### src/rtl/mdu_pkg.sv
// Shared definitions for the multiply/divide unit control blocks.
package mdu_pkg;

    localparam int MDU_WIDTH = 32;

    typedef enum logic [0:0] {
        IDLE   = 1'b0,
        SETTLE = 1'b1
    } mdu_state_e;

endpackage

### src/rtl/mul_hilo_ctrl.sv
// Multicycle sequencer and HI/LO register file around the combinational MUL32 array.
// Optional build macro: MUL_ZERO_SKIP_EN (zero operand completes in one cycle, never enters SETTLE).
//
// state  | meaning
// IDLE   | waiting for i_start; MTHI/MTLO are applied here
// SETTLE | operands held steady on mul_a/mul_b while MUL32 resolves; capture when cnt hits 0
module mul_hilo_ctrl
    import mdu_pkg::*;
#(
    parameter int WIDTH         = MDU_WIDTH,
    parameter int SETTLE_CYCLES = 2
) (
    input  logic               clk,
    input  logic               rst,
    input  logic               i_start,
    input  logic [WIDTH-1:0]   i_a,
    input  logic [WIDTH-1:0]   i_b,
    output logic [WIDTH-1:0]   mul_a,
    output logic [WIDTH-1:0]   mul_b,
    input  logic [2*WIDTH-1:0] mul_p,
    input  logic               i_hi_wr,
    input  logic               i_lo_wr,
    input  logic [WIDTH-1:0]   i_wdata,
    output logic               o_busy,
    output logic               o_done,
    output logic [WIDTH-1:0]   o_hi,
    output logic [WIDTH-1:0]   o_lo
);

    localparam int CW = $clog2(SETTLE_CYCLES + 1);
    localparam logic [CW-1:0] CNT_LOAD = CW'(SETTLE_CYCLES - 1);

    if (SETTLE_CYCLES < 1) begin : g_bad_settle
        $error("mul_hilo_ctrl: SETTLE_CYCLES must be at least 1");
    end

    mdu_state_e    state;
    logic [CW-1:0] cnt;

    // State is a flop, so busy is a registered output without a second copy.
    assign o_busy = (state == SETTLE);

    always_ff @(posedge clk or posedge rst) begin
        if (rst) begin
            state  <= IDLE;
            cnt    <= '0;
            mul_a  <= '0;
            mul_b  <= '0;
            o_hi   <= '0;
            o_lo   <= '0;
            o_done <= 1'b0;
        end else begin
            o_done <= 1'b0;
            case (state)
                IDLE: begin
                    if (i_start) begin
                        mul_a <= i_a;
                        mul_b <= i_b;
`ifdef MUL_ZERO_SKIP_EN
                        if ((i_a == '0) || (i_b == '0)) begin
                            o_hi   <= '0;
                            o_lo   <= '0;
                            o_done <= 1'b1;
                        end else begin
                            cnt   <= CNT_LOAD;
                            state <= SETTLE;
                        end
`else
                        cnt   <= CNT_LOAD;
                        state <= SETTLE;
`endif
                    end else begin
                        if (i_hi_wr) o_hi <= i_wdata;
                        if (i_lo_wr) o_lo <= i_wdata;
                    end
                end
                SETTLE: begin
                    if (cnt != '0) begin
                        cnt <= cnt - 1'b1;
                    end else begin
                        {o_hi, o_lo} <= mul_p;
                        o_done       <= 1'b1;
                        state        <= IDLE;
                    end
                end
                default: state <= IDLE;
            endcase
        end
    end

endmodule

### config.mk
export PLATFORM = ihp-sg13g2
export DESIGN_NAME = mul_hilo_ctrl
export DESIGN_NICKNAME = d
export VERILOG_FILES = /design/src/rtl/mdu_pkg.sv /design/src/rtl/mul_hilo_ctrl.sv
export SDC_FILE = /design/constraint.sdc
export NUM_CORES = 1
export LEC_CHECK = 0
export ABC_CLOCK_PERIOD_IN_PS = 3400
export BUFFER_PORTS_ARGS = -buffer_cell sg13g2_buf_2
export CELL_PAD_IN_SITES_DETAIL_PLACEMENT = 1
export CELL_PAD_IN_SITES_GLOBAL_PLACEMENT = 1
export CORE_UTILIZATION = 39
export DETAILED_ROUTE_END_ITERATION = 12
export GPL_TIMING_DRIVEN = 0
export PLACE_DENSITY_LB_ADDON = 0.1
export REMOVE_ABC_BUFFERS = 1
export SLEW_MARGIN = 30
export SYNTH_ARGS = -nofsm -noshare
export SYNTH_HDL_FRONTEND = slang
export SYNTH_SLANG_ARGS = --single-unit
export TNS_END_PERCENT = 100
### constraint.sdc
create_clock -name clk -period 3.4 [get_ports clk]
set_clock_uncertainty 0.2 [all_clocks]
set_input_delay 0.34 -clock clk [delete_from_list [all_inputs] [get_ports clk]]
set_output_delay 0.34 -clock clk [all_outputs]
set_load 0.01 [all_outputs]
# Word level (Yosys, flattened, before mapping)
# Cells that the tools add are included.
[totals] register_bits=132 in_bits=165 word_cells=36
[op_classes] add_sub_neg=1 eq_ne=6 n_mux=16 bitwise_logic=1 reduce_logical=5
[ops] operator="$mux 32" count=6
[ops] operator="$pmux 32 s2" count=2
[ops] operator="$ne 2x2->1 const B" count=5
[ops] operator="$reduce_and 3->1" count=2
[ops] operator="$mux 1" count=4
[ops] operator="$mux 2" count=2
[ops] operator="$pmux 2 s2" count=1
[ops] operator="$reduce_and 2->1" count=2
[ops] operator="$ne 2x1->1 const B" count=1
[ops] operator="$pmux 1 s2" count=1
[ops] operator="$reduce_bool 2->1" count=1
[ops] operator="$sub 2x1->2 const B" count=1
[ops] operator="$not 1->1" count=1

# Depth between registers and ports, before layout
# Gate-level depths: netlist of the first run.
[logic_depth] word_depth=3 ltp_mapped=6 mapped_depth_nobuf=3

# Least setup slack after synthesis of the first run
# No wires, ideal clock.
[synth_path] path_type="input to register" startpoint="input i_start" endpoint="register mul_a[0]" setup_time_ns=0.122 t_arrival_ns=0.869 t_required_ns=3.078 setup_slack_ns=2.210 path_stages=4 cell_sequence="nor2b_1 buf_4 buf_4 mux2_1"
[synth_via] elab_chain_len=1
[synth_lines] element="start: declaration" line="mul_hilo_ctrl.sv:15" text="input logic i_start,"
[synth_lines] element="$reduce_and 2->1 (no source line)"
[synth_lines] element="end signal: assignment" line="mul_hilo_ctrl.sv:57" text="mul_a <= i_a;"
[synth_lines] element="end: declaration" line="mul_hilo_ctrl.sv:18" text="output logic [WIDTH-1:0] mul_a,"
# No other way between the ends.
# A chain may end at the register's enable or synchronous reset.

# Worst setup path after layout of the first run
[layout_path] startpoint="register state (netlist: o_busy)" endpoint="register o_lo[27]"
[layout_via] elab_chain_len=3
[layout_lines] element="start: declaration" line="mul_hilo_ctrl.sv:37" text="mdu_state_e state;"
[layout_lines] element="start signal: assignment" line="mul_hilo_ctrl.sv:45" text="state <= IDLE;"
[layout_lines] element="start signal: assignment" line="mul_hilo_ctrl.sv:70" text="state <= SETTLE;"
[layout_lines] element="start signal: assignment" line="mul_hilo_ctrl.sv:83" text="state <= IDLE;"
[layout_lines] element="$not 1->1 (no source line)"
[layout_lines] element="$ne 2x2->1 (no source line)"
[layout_lines] element="$reduce_and 3->1 (no source line)"
[layout_lines] element="end signal: assignment" line="mul_hilo_ctrl.sv:74" text="if (i_lo_wr) o_lo <= i_wdata;"
[layout_lines] element="end signal: assignment" line="mul_hilo_ctrl.sv:81" text="{o_hi, o_lo} <= mul_p;"
[layout_lines] element="end: declaration" line="mul_hilo_ctrl.sv:27" text="output logic [WIDTH-1:0] o_lo"
# Several ways; a longest one is shown, not always the timed one.

==> flow_summary.yaml, run 1 <==
status:
  status: "finished with violations"
  failed_checks: "max-fanout violations"
clocking:
  cts_setup_buffers: 0
  numCtsBuffers: 49
  path_clk_slew_ns: 0.02
  cts_tree: "done"
  htreeDepth: 5
  clockBufferDepth: 3
  insertion_delay_ns: 0.36
  cts_root_buf: "buf_8"
  cts-hold-fix-buffers: 65
  cts_resized: 0
  clock_sinks: 132
floorplanning:
  io_pins: 295
  nWellTaps: 0
  start_util_pct: 39.47
  die_x_um: 199.1
  dieArea_sq_um: 39630
  core_sq_um: 26600
  rows: 43
  die-height_um: 199.1
final_layout:
  syn_to_final_growth_pct: 49.39
  finalNetCount: 1003
  final_cell_mix: "buf_2, dfrbpq_1, mux2_1"
  regArea_sq_um: 6467
  drive_gt1_share_pct: 40.95
  fillers: 1591
  multiInputGateArea_sq_um: 3525
  final_common_cell: "buf_2"
  final_util_pct: 58.96
  antenna_cells: 0
global_routing:
  grt_usage_pct: 9.973
  grt_start_max_net_pins: 17
  grt_pass1_wl_mm: 42.85
  antenna_found_initial: 0
  grt-ovfl-total: 0
  grt_pass1_vias: 5356
timing:
  finalHoldViolations: 0
  drv_fanout: 1
  setup_ws_ns: 1.364
  fin_setup_tns_ns: 0
  rsz0062_at_grt: "false"
  maxSlewHeadroom_pct: 88.26
  finalCritPeriodShare_pct: 59.87
  timing.hold.ws_ns: 0.06300
  tightest_slew_ns: 0.2945
  layout_min_cycle_time_ns: 2.036
  drv_slew: 0
  finalSetupViolations: 0
  fmax_mhz: 491.3
routing:
  drc: 0
  wl_metal3_mm: 12.73
  routed.top_layer: "Metal4"
  wirelength_mm: 30.06
  drtIter0Drc: 189
  first_pass_iters: 4
  via_count: 4648
  wl_per_cell_um: 35.78
  vias_per_cell: 5.533
  ant_nets: 0
  wl_metal2_mm: 17.17
  dr_wl_metal4_um: 151
worst_setup_path:
  rrSetupSlack_ns: 1.36
  critPathLaunchType: "register"
  required_ns: 3.45
  critPathArrivalTime_ns: 2.08
  max_stage_delay_ns: 0.30
  cp_max_fo: 8
  crit_chain: "buf_1 -> buf_1 -> nor2_1 -> a22oi_1 -> buf_1 -> buf_1 -> buf_1 -> mux2_1"
  cp_slowest_cell: "buf_1"
  end_kind: "register"
  worstSetupPathType: "reg -> reg"
  crit_path_frequent_cell: "buf_1"
synth:
  ys_seq_area_share_pct: 61.59
  ys_types: 17
  yosysWarningCount: 1
  ys_ff_latch: 132
  syn_inst: 395
  synth.cell_area_sq_um: 10500
  syn_avg_cell_area_sq_um: 26.58
placement:
  dp_hpwl_mm: 22.38
  place.gp.congestion: 0.5917
  io_buffers: 294
  pre_cts_ws_ns: 1.262
pwr:
  power_mw: 7.702
  peakVddDrop_v: 0.004053
  leakagePower_nw: 756.2
  p_per_area_nw_per_um2: 491.0
min_path:
  hp-class: "in -> reg"
run:
  cap_violations: 0
-- stage by stage --
| step | cells | instance area (sq um) |
|---|---|---|
| floorplan | 369 | 10000 |
| global placement | 663 | 12670 |
| detailed placement | 722 | 13100 |
| CTS | 840 | 15690 |
| global route | 840 | 15690 |
| finish | 840 | 15690 |
-- layer usage --
metal | vias to the layer above | track usage (%)
Metal1 | 2406 | -
Metal2 | 2222 | 25.82
Metal3 | 20 | 15.09
Metal4 | 0 | 0.1119
Metal5 | - | 0
-- worst max-delay path, delay by kind of cell, from the launching register on --
| family | cells | cell delay (ns) |
|---|---|---|
| AO/OA/AOI/OAI | 1 | 0.11 |
| multiplexers | 1 | 0.21 |
| buffers and inverters | 5 | 1.12 |
| flip-flops | 1 | 0.16 |
| AND/OR/NAND/NOR | 1 | 0.12 |
-- Yosys cell counts, drive strengths merged --
library cell	count	share of area [%]
inv	2	0.10
mux2	128	22
a22oi	2	0.21
nor2	3	0.21
o21ai	1	0.086
buf	26	4.7
and2	1	0.086
nor2b	34	3.0
nor3	1	0.086
a21o	64	7.7
dfrbpq	132	62
nand2	1	0.069
-- final timing paths --
| path | endpoint | startpoint | cells past startpoint |
|---|---|---|---|
| setup / recovery | o_lo[27] | o_busy | 8 |
| hold / removal | o_lo[5] | mul_p[5] | 3 |
| setup reg to reg | o_lo[27] | o_busy | 8 |
| hold reg to reg | cnt[0] | cnt[1] | 2 |
| max in group asynchronous | o_lo[28] | rst | 6 |
| min in group asynchronous | mul_b[14] | rst | 4 |
-- state kept, by name (all words and copies together), names as in the netlist --
name    flops
mul_b      32
o_busy      1
o_lo       32
mul_a      32
o_hi       32
o_done      1
cnt         2
-- cell families (layout without fill, tap and decap cells) --
family | Yosys count | after routing | share of synthesized area, %
AO/OA/AOI/OAI | 67 | 67 | 8.035
multiplexers | 128 | 128 | 22.12
buffers and inverters | 28 | 473 | 4.838
AND/OR/NAND/NOR | 40 | 40 | 3.421
flip-flops | 132 | 132 | 61.59
-- report_power, final --
group | total (mW) | switching, mW | internal (mW)
combinational | 2.28 | 1.01 | 1.27
clock | 1.97 | 0.575 | 1.40
sequential | 3.45 | 0.258 | 3.19
-- layout make-up --
cell class / count / share of cell area (%)
clock buffer: 49 / 9.589
clock inverter: 4 / 0.1388
inverter: 2 / 0.06940
multi-input combinational: 235 / 22.48
sequential: 132 / 41.23
timing repair buffer: 418 / 26.50
(Power assumes the default switching activity.)
==> run 2: changes to the inputs <==
ABC_CLOCK_PERIOD_IN_PS = 1700   (was 3400)
CORE_UTILIZATION = 35   (was 39)
clock period = 1.7 ns   (was 3.4 ns; I/O delays follow)
==> flow_summary.yaml, run 2 (synthesis gave the netlist of run 1 again) <==
timing:
  layout_min_cycle_time_ns: 1.551
  finalSetupViolations: 0
  rsz0062_at_grt: "true"
  tightest_slew_ns: 0.2792
  timing.hold.ws_ns: 0.09071
  fin_setup_tns_ns: 0
  drv_slew: 0
  fmax_mhz: 644.6
  finalCritPeriodShare_pct: 91.25
  finalHoldViolations: 0
  setup_ws_ns: 0.1487
  drv_fanout: 1
  maxSlewHeadroom_pct: 88.87
floorplanning:
  die-height_um: 208.2
  die_x_um: 208.2
  nWellTaps: 0
  dieArea_sq_um: 43350
  start_util_pct: 35.72
  io_pins: 295
  core_sq_um: 29390
  rows: 45
placement:
  pre_cts_ws_ns: -0.2679
  dp_hpwl_mm: 23.01
  placed_area_sq_um: 13110
  io_buffers: 294
  place.gp.congestion: 0.5677
  dp.cells: 723
min_path:
  hp-class: "in -> async"
final_layout:
  finalNetCount: 1117
  final_area_sq_um: 17610
  antenna_cells: 0
  layoutNonFillerInstCount: 954
  final_util_pct: 59.92
  final_cell_mix: "buf_2, dlygate4sd3_1, dfrbpq_1"
  final_common_cell: "buf_2"
  multiInputGateArea_sq_um: 3529
  fillers: 1731
  regArea_sq_um: 6467
  drive_gt1_share_pct: 38.36
  syn_to_final_growth_pct: 67.74
routing:
  via_count: 5162
  wirelength_mm: 33.21
  drc: 0
  first_pass_iters: 5
  wl_per_cell_um: 34.81
  ant_nets: 0
  drtIter0Drc: 197
  vias_per_cell: 5.411
run:
  cap_violations: 0
global_routing:
  grt_start_max_net_pins: 17
  grt_usage_pct: 9.648
  grt_pass1_vias: 5800
  antenna_found_initial: 0
  grt_pass1_wl_mm: 46.12
  grt-ovfl-total: 0
worst_setup_path:
  worstSetupPathType: "reg -> reg"
  end_kind: "register"
  required_ns: 1.75
  cp_max_fo: 6
  critPathArrivalTime_ns: 1.60
  critPathLaunchType: "register"
clocking:
  clockBufferDepth: 3
  clock_sinks: 132
  htreeDepth: 5
  cts_setup_buffers: 0
  insertion_delay_ns: 0.36
  cts_tree: "done"
  numCtsBuffers: 49
  cts_root_buf: "buf_8"
  path_clk_slew_ns: 0.03
pwr:
  power_mw: 16.02
  p_per_area_nw_per_um2: 909.6
  peakVddDrop_v: 0.01313
  leakagePower_nw: 834.5
status:
  status: "finished with violations"
  failed_checks: "max-fanout violations"
==> run 2: cell types whose count changed in the layout (fill, tap and decap cells not counted), sizes merged <==
cell / change
dlygate4sd3: +113
buf: +1
==> run 2: per-layer routing <==
metal	share of wire, %	up-vias	GRT usage, %	wire length (um)
Metal3	41	49	14.59	13570
Metal5	0	-	0	0
Metal1	-	2628	-	-
Metal4	1.5	0	0	486
Metal2	58	2485	25.08	19160
==> run 2: where the power goes <==
group | total (mW) | internal [mW] | switching (mW)
clock network | 3.93 | 2.79 | 1.14
logic | 5.17 | 3.02 | 2.15
registers | 6.91 | 6.38 | 0.536
total | 16.0 | 12.2 | 3.83
==> run 2: final cells by class <==
cell class	count	share of cell area (%)
sequential	132	36.72
timing repair buffer	532	34.52
multi-input combinational	235	20.04
clock buffer	49	8.540
clock inverter	4	0.1236
inverter	2	0.06181
==> run 2: worst paths after layout <==
kind                        start  endpoint  slack [ns]  cells past startpoint
setup / recovery           o_busy  o_lo[10]        0.15                      6
hold / removal                rst   o_lo[5]        0.09                      3
setup reg to reg           o_busy  o_lo[10]        0.15                      6
hold reg to reg            cnt[1]    cnt[0]        0.10                      2
max in group asynchronous     rst  o_hi[21]        0.64                      5
min in group clk           cnt[1]    cnt[0]        0.10                      2
==> run 2: repair_timing <==
| item | 4_1_cts | 5_1_grt |
|---|---|---|
| cloned | 0 | 0 |
| hold buffers | 156 | 22 |
| resized for setup | 19 | 9 |
| endpoints found under the hold margin | 130 | 38 |
| pin swaps | 0 | 0 |
| setup endpoints to repair | 56 | 43 |
==> run 2: critical path: stages, from the launching register on <==
cell and delay [ns]:
dfrbpq_1 0.21, buf_1 0.14, buf_1 0.16, nor2b_1 0.09, a21o_1 0.12, dlygate4sd3_1 0.39, mux2_1 0.12
==> run 3: changes to the inputs <==
--- a/constraint.sdc
+++ b/constraint.sdc
@@ -4,2 +4,2 @@
 set_output_delay 0.17 -clock clk [all_outputs]
-set_load 0.01 [all_outputs]
+set_load 0.05 [all_outputs]
==> flow_summary.yaml, run 3 (synthesis gave the netlist of run 1 again) <==
timing:
  finalCritPeriodShare_pct: 91.62
  fin_setup_tns_ns: 0
  drv_fanout: 1
  fmax_mhz: 642.0
  drv_slew: 0
  finalSetupViolations: 0
  finalHoldViolations: 0
  maxSlewHeadroom_pct: 88.87
  layout_min_cycle_time_ns: 1.558
  tightest_slew_ns: 0.2792
clocking:
  cts_root_buf: "buf_8"
  clockBufferDepth: 3
  path_clk_slew_ns: 0.02
  htreeDepth: 5
  cts_tree: "done"
  numCtsBuffers: 49
  insertion_delay_ns: 0.36
  clock_sinks: 132
  cts_setup_buffers: 0
routing:
  first_pass_iters: 5
  wl_metal2_mm: 19.25
  via_count: 5172
  dr_wl_metal4_um: 392
  vias_per_cell: 5.421
  drtIter0Drc: 189
  wl_metal3_mm: 13.60
  wirelength_mm: 33.25
  ant_nets: 0
  drc: 0
  wl_per_cell_um: 34.85
worst_setup_path:
  required_ns: 1.33
  critPathLaunchType: "register"
  end_kind: "primary output"
  cp_max_fo: 8
  critPathArrivalTime_ns: 1.19
  reg2reg_depth: 6
  reg2reg_from: "o_busy"
  rrSetupSlack_ns: 0.15
  worstSetupPathType: "reg -> out"
  r2r_end: "o_lo[10]"
global_routing:
  use_metal2_pct: 25.08
  metal3_usage_pct: 14.59
  grt_usage_pct: 9.648
  grt_pass1_wl_mm: 46.12
  grt_start_max_net_pins: 17
  grt-ovfl-total: 0
  grt.busiest_layer: "Metal2"
  grt_pass1_vias: 5800
  antenna_found_initial: 0
  use_metal4_pct: 0
run:
  cap_violations: 0
final_layout:
  finalNetCount: 1117
  antenna_cells: 0
  drive_gt1_share_pct: 38.47
  final_common_cell: "buf_2"
  final_cell_mix: "buf_2, dlygate4sd3_1, dfrbpq_1"
  syn_to_final_growth_pct: 67.81
  final_util_pct: 59.94
floorplanning:
  die_x_um: 208.2
  io_pins: 295
  rows: 45
  nWellTaps: 0
  core_sq_um: 29390
  dieArea_sq_um: 43350
  start_util_pct: 35.72
  die-height_um: 208.2
pwr:
  power_mw: 18.25
  peakVddDrop_v: 0.01385
  leakagePower_nw: 834.7
  p_per_area_nw_per_um2: 1036
status:
  status: "finished with violations"
  failed_checks: "max-fanout violations"
placement:
  io_buffers: 294
  dp_hpwl_mm: 23.01
  place.gp.congestion: 0.5677
min_path:
  hp-class: "in -> async"
==> run 3: changes by cell type in the layout (fill, tap and decap cells not counted) <==
cell / delta
buf_1: -1
buf_4: +1
==> run 3: metrics by stage <==
stage | cells | worst slack [ns] | hold slack [ns] | cell area (sq um)
detailed placement | 723 | -0.2679 | 0.08634 | 13110
CTS | 932 | 0.004272 | -0.08628 | 17240
finish | 954 | 0.1425 | 0.09141 | 17620
global placement | 663 | -3.359 | 0.07385 | 12670
floorplan | 369 | -2.318 | 0.06252 | 10000
global route | 954 | -0.01444 | 0.1082 | 17620
==> run 3: layout make-up <==
cell class	instances	area, sq um
Fill cell	1729	11770
Sequential cell	132	6467
Timing Repair Buffer	532	6087
Multi-Input combinational cell	235	3529
Clock buffer	49	1504
Clock inverter	4	21.77
Inverter	2	10.89
==> run 3: critical path: stages (launching register included) <==
cell and delay [ns]:
dfrbpq_1 0.21, buf_1 0.16, buf_2 0.16, buf_2 0.15
buf_4 0.15
==> run 3: per-layer routing <==
| metal | up-vias | part of all wire [%] |
|---|---|---|
| Metal1 | 2625 | - |
| Metal2 | 2495 | 58 |
| Metal3 | 52 | 41 |
| Metal4 | 0 | 1.2 |
| Metal5 | - | 0 |
==> run 3: power breakdown <==
| group | internal [mW] | switching (mW) |
|---|---|---|
| logic | 3.08 | 4.33 |
| registers | 6.38 | 0.536 |
| clock network | 2.79 | 1.14 |
| total | 12.2 | 6.01 |
==> run 3: how the worst max path moves through the flow <==
stage / startpoint / endpoint / depth (start not counted)
floorplan: o_busy / mul_a[0] / 2
global placement: o_busy / mul_a[31] / 2
detailed placement: o_busy / mul_b[26] / 7
CTS: o_busy / o_busy / 4
global route: o_busy / o_busy / 4
finish: o_busy / o_busy / 4
==> run 3: timing repair <==
item                                    4_1_cts  5_1_grt
endpoints found under the setup margin       57       44
hold endpoints to repair                    130       38
gates cloned                                  0        0
resized for setup                            21        9
hold buffers                                156       22
